--- src/rtl/pipe_skid_stage.sv ---
// Two-entry skid buffer stage: decouples upstream ready from downstream ready.
// Latency: 1 cycle from push to valid_o when empty; full throughput with ready_i held high.
// Backpressure: ready_o is registered, drops only when both MAIN and SKID are occupied.
//
// Ports:
//   clk_i, rst_i (async, active-low), flush_i (sync, empties the stage)
//   valid_i/ready_o/data_i   : upstream handshake and payload
//   valid_o/ready_i/data_o   : downstream handshake and payload (data_o driven by MAIN)
//   count_o                  : occupancy 0..2
//   stall_cnt_o              : saturating count of cycles with valid_o=1 and ready_i=0
module pipe_skid_stage #(
  parameter int DATA_W = 32,
  parameter int CNT_W  = 16
) (
  input  logic              clk_i,
  input  logic              rst_i,
  input  logic              flush_i,
  input  logic              valid_i,
  output logic              ready_o,
  input  logic [DATA_W-1:0] data_i,
  output logic              valid_o,
  input  logic              ready_i,
  output logic [DATA_W-1:0] data_o,
  output logic [1:0]        count_o,
  output logic [CNT_W-1:0]  stall_cnt_o
);

  typedef enum logic [1:0] {
    ST_EMPTY = 2'd0,
    ST_ONE   = 2'd1,
    ST_TWO   = 2'd2
  } state_t;

  localparam logic [CNT_W-1:0] STALL_MAX = {CNT_W{1'b1}};

  state_t            state_q, state_d;
  logic [DATA_W-1:0] main_q,  main_d;
  logic [DATA_W-1:0] skid_q,  skid_d;
  logic              valid_q, valid_d;
  logic              ready_q, ready_d;
  logic [1:0]        count_q, count_d;
  logic [CNT_W-1:0]  stall_q, stall_d;

  logic push;
  logic pop;

  // Handshakes use the registered outputs only, so ready_o never sees ready_i.
  assign push = valid_i & ready_q;
  assign pop  = valid_q & ready_i;

  always_comb begin
    state_d = state_q;
    main_d  = main_q;
    skid_d  = skid_q;

    case (state_q)
      ST_EMPTY: begin
        if (push) begin
          main_d  = data_i;
          state_d = ST_ONE;
        end
      end
      ST_ONE: begin
        if (push && pop) begin
          main_d = data_i;
        end else if (push) begin
          skid_d  = data_i;
          state_d = ST_TWO;
        end else if (pop) begin
          state_d = ST_EMPTY;
        end
      end
      ST_TWO: begin
        // ready_o is low here, so no push can coincide with this state.
        if (pop) begin
          main_d  = skid_q;
          state_d = ST_ONE;
        end
      end
      default: begin
        state_d = ST_EMPTY;
      end
    endcase

    // Flush wins over any handshake in the same cycle; the pushed word is lost.
    if (flush_i) begin
      state_d = ST_EMPTY;
      main_d  = '0;
      skid_d  = '0;
    end
  end

  // Outputs are registered copies derived from the next state.
  always_comb begin
    ready_d = (state_d != ST_TWO);
    valid_d = (state_d != ST_EMPTY);
    case (state_d)
      ST_ONE:  count_d = 2'd1;
      ST_TWO:  count_d = 2'd2;
      default: count_d = 2'd0;
    endcase
  end

  // Stall accounting ignores flush: it observes the downstream interface only.
  always_comb begin
    stall_d = stall_q;
    if (valid_q && !ready_i && (stall_q != STALL_MAX)) begin
      stall_d = stall_q + 1'b1;
    end
  end

  always_ff @(posedge clk_i or negedge rst_i) begin
    if (!rst_i) begin
      state_q <= ST_EMPTY;
      main_q  <= '0;
      skid_q  <= '0;
      valid_q <= 1'b0;
      ready_q <= 1'b0;
      count_q <= 2'd0;
      stall_q <= '0;
    end else begin
      state_q <= state_d;
      main_q  <= main_d;
      skid_q  <= skid_d;
      valid_q <= valid_d;
      ready_q <= ready_d;
      count_q <= count_d;
      stall_q <= stall_d;
    end
  end

  assign ready_o     = ready_q;
  assign valid_o     = valid_q;
  assign data_o      = main_q;
  assign count_o     = count_q;
  assign stall_cnt_o = stall_q;

endmodule

--- config.mk ---
export PLATFORM = ihp-sg13g2
export DESIGN_NAME = pipe_skid_stage
export DESIGN_NICKNAME = d
export VERILOG_FILES = /design/src/rtl/pipe_skid_stage.sv
export SDC_FILE = /design/constraint.sdc
export NUM_CORES = 1
export LEC_CHECK = 0
export BUFFER_PORTS_ARGS = -buffer_cell sg13g2_buf_4
export CELL_PAD_IN_SITES_DETAIL_PLACEMENT = 0
export CELL_PAD_IN_SITES_GLOBAL_PLACEMENT = 1
export CORE_MARGIN = 25
export CORE_UTILIZATION = 47
export CTS_CLUSTER_SIZE = 5
export DETAILED_ROUTE_END_ITERATION = 7
export PLACE_DENSITY = 0.95
export REMOVE_ABC_BUFFERS = 1
export SYNTH_ARGS = -nofsm -noshare
export SYNTH_HDL_FRONTEND = slang
export SYNTH_SLANG_ARGS = --single-unit
--- constraint.sdc ---
create_clock -name clk_i -period 2.8 [get_ports clk_i]
set_input_delay 0.42 -clock clk_i [delete_from_list [all_inputs] [get_ports clk_i]]
set_output_delay 0.42 -clock clk_i [all_outputs]
set_load 0.05 [all_outputs]
==> results of run 1 <==
## path summary, 6_finish.rpt
| kind | start | endpoint | slack [ns] | cells past startpoint |
|---|---|---|---|---|
| worst max-delay path | count_o[1]$_DFF_PN0_ | data_o[24]$_DFFE_PN0P_ | 1.12 | 8 |
| min in group asynchronous | rst_i | skid_q[24]$_DFFE_PN0P_ | 0.28 | 1 |
| max in group asynchronous | rst_i | skid_q[14]$_DFFE_PN0P_ | 1.68 | 4 |
| worst min-delay path | flush_i | skid_q[24]$_DFFE_PN0P_ | 0.24 | 2 |
| worst max register to register | count_o[1]$_DFF_PN0_ | data_o[24]$_DFFE_PN0P_ | 1.12 | 8 |
| worst min register to register | skid_q[31]$_DFFE_PN0P_ | skid_q[31]$_DFFE_PN0P_ | 0.31 | 2 |
## power groups by stage
stage | clock network [W] | logic, W | registers, W
after detailed placement | 0 | 0.000524 | 0.00183
after global routing | 0.000825 | 0.000561 | 0.00183
after global placement | 0 | 0.000515 | 0.00183
after CTS | 0.000773 | 0.000526 | 0.00182
after floorplan | 0 | 0.000151 | 0.00197
final | 0.000761 | 0.000519 | 0.00182
## layout make-up
class / instances / area, um^2
fill: 769 / 5830
inverter: 6 / 32.7
timing repair buffer: 147 / 1710
multi-input combinational: 300 / 2950
clock inverter: 12 / 65.3
sequential: 84 / 4120
clock buffer: 17 / 392
## layer usage
| layer | vias to the layer above | routed length (um) |
|---|---|---|
| Metal1 | 1846 | - |
| Metal2 | 1617 | 7950 |
| Metal3 | 75 | 7200 |
| Metal4 | 2 | 406 |
| Metal5 | - | 4 |
## cell families after synthesis
family,count (synthesis)
buffers and inverters,43
and+or+nand+nor,210
DFF,84
muxes,2
AOI/OAI and AO/OA,82
xor gates and xnor gates,6
## registers in the layout, indices dropped and copies added (netlist names)
signal and count:
data_o 32, ready_o 1, state_q 1, stall_cnt_o 16
valid_o 1, skid_q 32, count_o 1
## per-stage QoR
step	hold slack, ns	std cells	power [W]	cell area, um^2	utilization, %
2_1_floorplan	0.278	390	0.00212	7100	-
3_3_place_gp	0.293	537	0.00235	8810	58.3
3_5_place_dp	0.298	537	0.00236	8810	58.3
4_1_cts	0.235	566	0.00312	9260	61.4
5_1_grt	0.209	566	0.00321	9260	61.4
6_report	0.238	566	0.00310	9260	61.4
## cells in the final DEF (no fill, tap or decap), types with 2 or more instances in the layout
cell and count:
mux2_1 2, nor3_1 66, nand3_1 6, dfrbpq_1 84, nor2b_1 32, buf_1 59, and3_1 2, nand2b_1 34
nor2_1 7, a221oi_1 33, nand2_1 41, a21oi_1 44, and2_1 7, nor4_2 2, inv_1 18, xnor2_1 4
buf_4 89, buf_8 16, a21o_1 3, nor2b_2 2, xor2_1 2, nand4_1 5
==> metrics.txt, run 1 <==
CP Cell Sequence=nor2b_2 > buf_1 > buf_1 > buf_1 > buf_1 > buf_1 > a221oi_1 > nor3_1; class of the worst hold path=in2reg; setup bufs post-CTS=0; global router's overall resource usage=6.96%; final worst path period need=1.68 ns; switching power=0.000693 W; half-perimeter wire length after placement=12,300 um; part of the total power dissipated in sequential elements=58.7%; Final Net Count=593; number of warnings reported in the yosys synthesis log=1; switching part of the total power=22.4%; element type at the critical path start=flip-flop; maximum number of pins on one net before global-route repair=17; clock tree from TritonCTS=built; worst slew pin tran=0.280 ns; IO Count=89; required time worst endpoint=3.00 ns; setup repair after global routing missed its margin=false; number of antenna cells inserted=0; share of cells above drive strength 1=19.8%; max-slew violation count=0; failing checks=fanout limit; clock transition at the registers of the reported paths=0.04 ns; dominant combinational cell family by area after synthesis=simple AND/OR/NAND/NOR gates; later-pin clock latency in the skew report=0.34 ns; outcome=complete, but fails checks; Metal2 track demand over resource in global routing=17.1%; xor/xnor cell area share of the yosys netlist=1.17%; number of unique standard cell types used by synthesis=30; CP endpoint kind=flip-flop; worst clock skew=0.00776 ns; first-pass iteration count of the detailed router=4; Hold Fails Final Rpt=0; Slowest cell on crit path=dfrbpq_1; worst slack at placement=1.11 ns; Inserted Clock Buffers=17; post-synthesis mux area share=0.489%; post-cts gate resize count=0; average wire length per cell after detail routing=27.5 um; remaining antenna violation count=0; via count=3,540; core footprint=0.0151 mm^2; top cells by area in the synthesized netlist=dfrbpq_1, nor3_1, a221oi_1; internal power contribution=0.00240 W; sum of overflow across all layers after global routing=0; highest clock rate=596 MHz; Max transition margin=88.8%; P_leak=426 nW; synthesis-to-layout area growth=24.9%; share of the clock period used by the worst path after layout=59.9%; Die Wd=176 um; power per unit of standard cell area=334 mW/mm^2; input/output buffers=88; clock share of power=24.6%; count of final setup violators=0; tap cells=0; mean instance size in the synthesized netlist=17.4 um^2; GP Congestion=0.535; number of antenna violations at the first check in global routing=0; Longest Clk Path Bufs=2; highest cell delay on the worst timing path=0.24 ns; number of register bits inferred by synthesis=84; complex-gate fraction of the synthesized area=12.7%; Initial Utilization=49.1%; max-fanout violation count=1; number of violations reported at the end of detailed-routing iteration 0=263; most numerous cell in the Yosys netlist=dfrbpq_1; buffer and inverter count on the worst path=5; Die Y-Extent=176 um; most numerous cell types in the synthesized netlist=dfrbpq_1, nor3_1, a21oi_1, nand2_1, nand2b_1; busiest layer in global routing=Metal2; clock sink count=84; cell area after synthesis=0.00742 mm^2; Metal3 usage in global routing=11.4%; part of the Yosys area used for sequential elements=55.5%; CP Max Fanout=8; CTS hold repair buffers=0; H-tree levels=4; TNS Setup=0 ns; Combinational Power Share=16.7%; site row count=32; root buffer cell=buf_4; Vias per Instance=6.25; library cell occupying the most area in the post-synthesis netlist=dfrbpq_1; via count of the first global-routing pass=3,682; first-pass GRT wire length=24,400 um; area fraction of the dominant cell type after synthesis=55.5%; floorplan die area=0.0308 mm^2; min setup slack post-route=1.12 ns; crit-path most repeated cell=buf_1; number of maximum-capacitance constraint violations=0; Metal4 layer usage reported by global route=0%; worst path arrival time=1.88 ns; overall routed net length=15,600 um; simple-gate area share of the yosys netlist=25.5%; worst voltage drop across the vdd grid=8.51 mV; Setup CP Type=reg2reg; Gate Count Post-Synth=427; detailed-route DRC error count=0; primary flip-flop cell chosen by synthesis mapping=dfrbpq_1; cell class contributing the biggest share of worst-path delay=buffers and inverters
Note: power is estimated with default switching activity, not from simulation.
==> run 2, diff against run 1 <==
--- a/config.mk
+++ b/config.mk
@@ -9,10 +9,10 @@
 export CELL_PAD_IN_SITES_DETAIL_PLACEMENT = 0
 export CELL_PAD_IN_SITES_GLOBAL_PLACEMENT = 1
 export CORE_MARGIN = 25
-export CORE_UTILIZATION = 47
+export CORE_UTILIZATION = 40
 export CTS_CLUSTER_SIZE = 5
 export DETAILED_ROUTE_END_ITERATION = 7
-export PLACE_DENSITY = 0.95
+export PLACE_DENSITY = 0.89
 export REMOVE_ABC_BUFFERS = 1
 export SYNTH_ARGS = -nofsm -noshare
 export SYNTH_HDL_FRONTEND = slang
==> constraint.sdc (replaced) <==
create_clock -name clk_i -period 1.4 [get_ports clk_i]
set_input_delay 0.21 -clock clk_i [delete_from_list [all_inputs] [get_ports clk_i]]
set_output_delay 0.21 -clock clk_i [all_outputs]
set_load 0.05 [all_outputs]
==> run 2 against run 1 <==
- the run still ends with fanout limit unresolved
- non-clock buffer count grew 16
- highest routed layer is now Metal4
- sequential share of layout area is 1.1 points lower
- global-route usage down 0.17 points
- register-to-register slack lost 0.98 ns
==> metrics.txt, run 2 (synthesized netlist as in run 1, its figures left out) <==
outcome=complete, but fails checks; failing checks=fanout limit; count of final setup violators=0 (unchanged); Inserted Clock Buffers=17 (unchanged); final worst path period need=1.26 ns (-0.416 ns); detailed-route DRC error count=0 (unchanged); max-slew violation count=0 (unchanged); GP Congestion=0.551 (+3.1%); number of antenna cells inserted=0 (unchanged); Initial Utilization=41.4% (-7.7 points); post-cts gate resize count=0 (unchanged); total power after layout=0.00625 W (+100%); remaining antenna violation count=0 (unchanged); IO Count=89 (unchanged); first-pass iteration count of the detailed router=4 (unchanged); later-pin clock latency in the skew report=0.34 ns (about the same); highest clock rate=793 MHz (+33%); min setup slack post-route=0.139 ns (-0.984 ns); Final Instance Count excl. Fillers=582 (+2.8%); CP Cell Sequence=nor2b_2 > buf_1 > buf_2 > buf_1 > a221oi_1 > nor3_1; root buffer cell=buf_4; worst path arrival time=1.46 ns (-0.42 ns); cell class contributing the biggest share of worst-path delay=buffers and inverters; power per unit of standard cell area=659 mW/mm^2 (+97%); highest cell delay on the worst timing path=0.23 ns (about the same); CP endpoint kind=flip-flop; Setup CP Type=reg2reg; core footprint=0.0179 mm^2 (+19%); Final Net Count=609 (+2.7%); Vias per Instance=6.26 (about the same); via count of the first global-routing pass=3,833 (+4.1%); worst slack at placement=0.131 ns (-0.981 ns); startpoint of the worst hold path=flush_i; worst slew pin tran=0.302 ns (+0.0223 ns); clock tree from TritonCTS=built; share of the clock period used by the worst path after layout=90.0% (+30 points); Max transition margin=87.9% (-0.89 points); synthesis-to-layout area growth=28.0%; class of the worst hold path=in2reg; input/output buffers=88 (unchanged); leading cell type in the layout, fill and taps excluded=buf_4; Die Y-Extent=186 um (+6.0%); global router's overall resource usage=6.79% (-0.17 points); overall routed net length=16,800 um (+7.7%); sum of overflow across all layers after global routing=0 (unchanged); site row count=35 (+9.4%); number of antenna violations at the first check in global routing=0 (unchanged); number of maximum-capacitance constraint violations=0 (unchanged); buffer and inverter count on the worst path=3 (-2); setup bufs post-CTS=0 (unchanged); Cells after DPL=553 (+3.0%); CP Max Fanout=8 (unchanged); max-fanout violation count=1 (unchanged); average wire length per cell after detail routing=28.8 um (+4.7%); Die Wd=186 um (+6.0%); startpoint of the worst register-to-register path=count_o[1]$_DFF_PN0_; Hold Fails Final Rpt=0 (unchanged); first-pass GRT wire length=26,500 um (+8.6%); tap cells=0 (unchanged); worst clock skew=0.00240 ns (-0.00536 ns); CTS hold repair buffers=0 (unchanged); required time worst endpoint=1.60 ns (-1.40 ns); clock sink count=84 (unchanged); number of violations reported at the end of detailed-routing iteration 0=188 (-29%); via count=3,642 (+2.9%); share of cells above drive strength 1=22.2% (+2.4 points); P_leak=581 nW (+36%); Slowest cell on crit path=dfrbpq_1; H-tree levels=4 (unchanged); crit-path most repeated cell=buf_1; setup repair after global routing missed its margin=false; maximum number of pins on one net before global-route repair=17 (unchanged); worst voltage drop across the vdd grid=5.68 mV (-33%); floorplan die area=0.0347 mm^2 (+12%); clock transition at the registers of the reported paths=0.04 ns (about the same); Longest Clk Path Bufs=2 (unchanged); leading cell types in the layout, fill and taps excluded=buf_4, dfrbpq_1, nor3_1; half-perimeter wire length after placement=13,200 um (+6.9%); element type at the critical path start=flip-flop; critical path startpoint=count_o[1]$_DFF_PN0_
==> run 2: changes by cell type in the layout (fill, tap and decap cells not counted), sizes merged <==
cell,delta
buf,+16
==> run 2: worst paths after layout <==
check                                              to  slack [ns]  cells past startpoint
setup / recovery               data_o[13]$_DFFE_PN0P_        0.14                      6
hold / removal                 data_o[19]$_DFFE_PN0P_        0.04                      2
setup reg to reg               data_o[13]$_DFFE_PN0P_        0.14                      6
hold reg to reg                 skid_q[5]$_DFFE_PN0P_        0.31                      2
max in group asynchronous  stall_cnt_o[8]$_DFFE_PN0P_        0.81                      3
min in group asynchronous      data_o[30]$_DFFE_PN0P_        0.08                      1
==> run 2: layer usage <==
| metal | track usage, % | wire [um] | vias to the layer above |
|---|---|---|---|
| Metal1 | - | - | 1882 |
| Metal4 | 0 | 202 | 0 |
| Metal5 | 0 | 0 | - |
| Metal3 | 11.1 | 7810 | 58 |
| Metal2 | 16.7 | 8740 | 1702 |
==> run 2: report_power, final <==
group | internal (W) | switching [W]
registers | 0.00351 | 0.000131
clock network | 0.000888 | 0.000641
logic | 0.000439 | 0.000642
total | 0.00484 | 0.00141
==> run 2: metrics by stage <==
step / instance area (um^2) / hold slack [ns] / setup TNS [ns] / utilization [%]
2_1_floorplan: 7100 / 0.263 / -41.59 / -
3_5_place_dp: 9040 / 0.294 / 0 / 50.5
6_report: 9500 / 0.0409 / 0 / 53.0
4_1_cts: 9500 / 0.0251 / 0 / 53.0
5_1_grt: 9500 / 0.0171 / 0 / 53.0
3_3_place_gp: 9040 / 0.291 / 0 / 50.5
==> run 2: cell type report <==
type                            instances  area (um^2)
Fill cell                            1028         8410
Sequential cell                        84         4120
Multi-Input combinational cell        300         2950
Timing Repair Buffer                  163         1940
Clock buffer                           17          392
Clock inverter                         12         65.3
Inverter                                6         32.7
==> run 3, diff against run 2 <==
--- a/config.mk
+++ b/config.mk
@@ -8,7 +8,7 @@
 export BUFFER_PORTS_ARGS = -buffer_cell sg13g2_buf_4
 export CELL_PAD_IN_SITES_DETAIL_PLACEMENT = 0
 export CELL_PAD_IN_SITES_GLOBAL_PLACEMENT = 1
-export CORE_MARGIN = 25
+export CORE_MARGIN = 20
 export CORE_UTILIZATION = 40
 export CTS_CLUSTER_SIZE = 5
 export DETAILED_ROUTE_END_ITERATION = 7
==> run 3 against run 2 <==
- the run still ends with fanout limit unresolved
- via count down 4.3%
- final area down 0.73%
- setup slack better by 0.014 ns
- clock skew up 0.0040 ns
- global-route usage up 0.090 points
- critical endpoint is now data_o[4]$_DFFE_PN0P_
- largest power group unchanged
==> metrics.txt, run 3 (synthesized netlist as in run 1, its figures left out) <==
Inserted Clock Buffers=17 (unchanged); worst slack at placement=0.153 ns (+0.0215 ns); Die Y-Extent=176 um (-5.4%); class of the worst hold path=in2reg; maximum number of pins on one net before global-route repair=17 (unchanged); internal power contribution=0.00482 W (-0.39%); outcome=complete, but fails checks; Die Wd=176 um (-5.4%); number of antenna cells inserted=0 (unchanged); Vias per Instance=5.99 (-4.3%); highest cell delay on the worst timing path=0.23 ns (about the same); switching power=0.00138 W (-2.2%); Setup CP Type=reg2reg; detailed-route DRC error count=0 (unchanged); number of cells on the worst hold path=2 (unchanged); core footprint=0.0180 mm^2 (+0.35%); share of cells above drive strength 1=21.0% (-1.2 points); overall routed net length=15,300 um (-8.5%); max-slew violation count=0 (unchanged); first-pass GRT wire length=24,300 um (-8.3%); Initial Utilization=41.3% (-0.15 points); worst path arrival time=1.44 ns (-0.02 ns); root buffer cell=buf_4; GP Congestion=0.527 (-4.4%); number of maximum-capacitance constraint violations=0 (unchanged); Combinational Power Share=16.9% (-0.4 points); remaining antenna violation count=0 (unchanged); clock tree from TritonCTS=built; element type at the critical path start=flip-flop; crit-path most repeated cell=buf_1; part of the total power dissipated in sequential elements=58.7% (+0.4 points); leading cell types in the layout, fill and taps excluded=buf_4, dfrbpq_1, nor3_1; worst voltage drop across the vdd grid=4.74 mV (-17%); Final Core Density=52.5% (-0.57 points); setup repair after global routing missed its margin=false; Longest Clk Path Bufs=2 (unchanged); max-fanout violation count=1 (unchanged); Seq. cell area=0.00412 mm^2 (unchanged); min setup slack post-route=0.153 ns (+0.0136 ns); logic depth of the worst register-to-register path=6 (unchanged); worst slew pin tran=0.286 ns (-0.0161 ns); clock share of power=24.4% (about the same); CTS hold repair buffers=0 (unchanged); Hold Fails Final Rpt=0 (unchanged); number of antenna violations at the first check in global routing=0 (unchanged); H-tree levels=4 (unchanged); via count of the first global-routing pass=3,750 (-2.2%); count of filler cells inserted in the layout=1,009 (-1.8%); failing checks=fanout limit; startpoint of the worst hold path=flush_i; Metal4 routed WL=164 um (-19%); global router's overall resource usage=6.88% (+0.090 points); cell class contributing the biggest share of worst-path delay=buffers and inverters; final worst path period need=1.25 ns (-0.0136 ns); capturing point of the worst reg2reg path=data_o[4]$_DFFE_PN0P_; clock transition at the registers of the reported paths=0.03 ns (about the same); CP Cell Sequence=nor2b_2 > buf_1 > buf_1 > buf_1 > a221oi_1 > nor3_1; count of final setup violators=0 (unchanged); sum of overflow across all layers after global routing=0 (unchanged); IO Count=89 (unchanged); CP Max Fanout=8 (unchanged); power per unit of standard cell area=658 mW/mm^2 (about the same); uppermost routed layer=Metal4; worst setup slack for register-to-register paths=0.15 ns (about the same); Max transition margin=88.6% (+0.64 points); synthesis-to-layout area growth=27.1%; clock sink count=84 (unchanged); total Metal3 wirelength after detailed routing=7350 um (-6.0%); startpoint of the worst register-to-register path=count_o[1]$_DFF_PN0_; number of violations reported at the end of detailed-routing iteration 0=201 (+6.9%); half-perimeter wire length after placement=12,200 um (-7.7%); highest clock rate=802 MHz (+1.1%); switching part of the total power=22.3% (-0.31 points); average wire length per cell after detail routing=26.3 um (-8.5%); site row count=35 (unchanged); leading cell type in the layout, fill and taps excluded=buf_4; tap cells=0 (unchanged); Final Net Count=609 (unchanged); required time worst endpoint=1.60 ns (about the same); Routed Metal2 length=7810 um (-11%); terminating pin of the worst hold path=skid_q[0]$_DFFE_PN0P_; share of the clock period used by the worst path after layout=89.1% (-0.97 points); area of the multi-input gates=0.00295 mm^2 (unchanged); P_leak=596 nW (+2.6%); later-pin clock latency in the skew report=0.34 ns (about the same); CP endpoint kind=flip-flop; setup bufs post-CTS=0 (unchanged); buffer and inverter count on the worst path=3 (unchanged); Slowest cell on crit path=dfrbpq_1; worst clock skew=0.00642 ns (+0.00402 ns); floorplan die area=0.0310 mm^2 (-10%); first-pass iteration count of the detailed router=4 (unchanged); via count=3,486 (-4.3%); post-cts gate resize count=0 (unchanged); input/output buffers=88 (unchanged)
## run 3: cell count changes in the layout (fill, tap and decap cells not counted)
| cell | change |
|---|---|
| buf_1 | +7 |
| buf_8 | -2 |
| buf_4 | -5 |
## run 3: worst register-to-register path, stage delays in order (launching register included)
cell      delay, ns
dfrbpq_1       0.23
nor2b_2        0.16
buf_1          0.18
buf_1          0.15
buf_1          0.17
a221oi_1       0.12
nor3_1         0.11
## run 3: area by class of cell
cell class / count / share of cell area [%]
Inverter: 6 / 0.346
Sequential cell: 84 / 43.6
Clock buffer: 17 / 4.16
Multi-Input combinational cell: 300 / 31.3
Clock inverter: 12 / 0.693
Timing Repair Buffer: 163 / 19.8
## run 3: power by group through the flow
| stage | registers [W] | logic, W | clock network (W) |
|---|---|---|---|
| 3_3_place_gp | 0.00367 | 0.00104 | 0 |
| 6_report | 0.00364 | 0.00105 | 0.00151 |
| 3_5_place_dp | 0.00367 | 0.00106 | 0 |
| 5_1_grt | 0.00366 | 0.00114 | 0.00165 |
| 4_1_cts | 0.00364 | 0.00106 | 0.00155 |
| 2_1_floorplan | 0.00394 | 0.000302 | 0 |
## run 3: worst max-delay path by stage
stage	startpoint	end	slack, ns	cells after the start
4_1_cts	count_o[1]$_DFF_PN0_	data_o[31]$_DFFE_PN0P_	0.17	6
6_report	count_o[1]$_DFF_PN0_	data_o[4]$_DFFE_PN0P_	0.15	6
3_3_place_gp	ready_i	data_o[17]$_DFFE_PN0P_	0.18	6
3_5_place_dp	ready_i	data_o[6]$_DFFE_PN0P_	0.15	6
2_1_floorplan	count_o[1]$_DFF_PN0_	data_o[0]$_DFFE_PN0P_	-0.86	4
5_1_grt	ready_o$_DFF_PN0_	data_o[6]$_DFFE_PN0P_	0.04	5
## run 3: layer usage
| metal | vias to the layer above | track usage, % |
|---|---|---|
| Metal1 | 1879 | - |
| Metal4 | 0 | 0 |
| Metal3 | 39 | 11.9 |
| Metal5 | - | 0 |
| Metal2 | 1568 | 16.0 |
## run 3: through the flow
step	std cells	TNS, ns	cell area, um^2	total power (W)	hold slack, ns
final	582	0	9430	0.00620	0.0318
after global routing	582	0	9430	0.00644	0.0116
after CTS	582	0	9430	0.00626	0.0137
after detailed placement	553	0	8970	0.00474	0.297
after global placement	553	0	8970	0.00471	0.290
after floorplan	390	-41.59	7100	0.00424	0.263
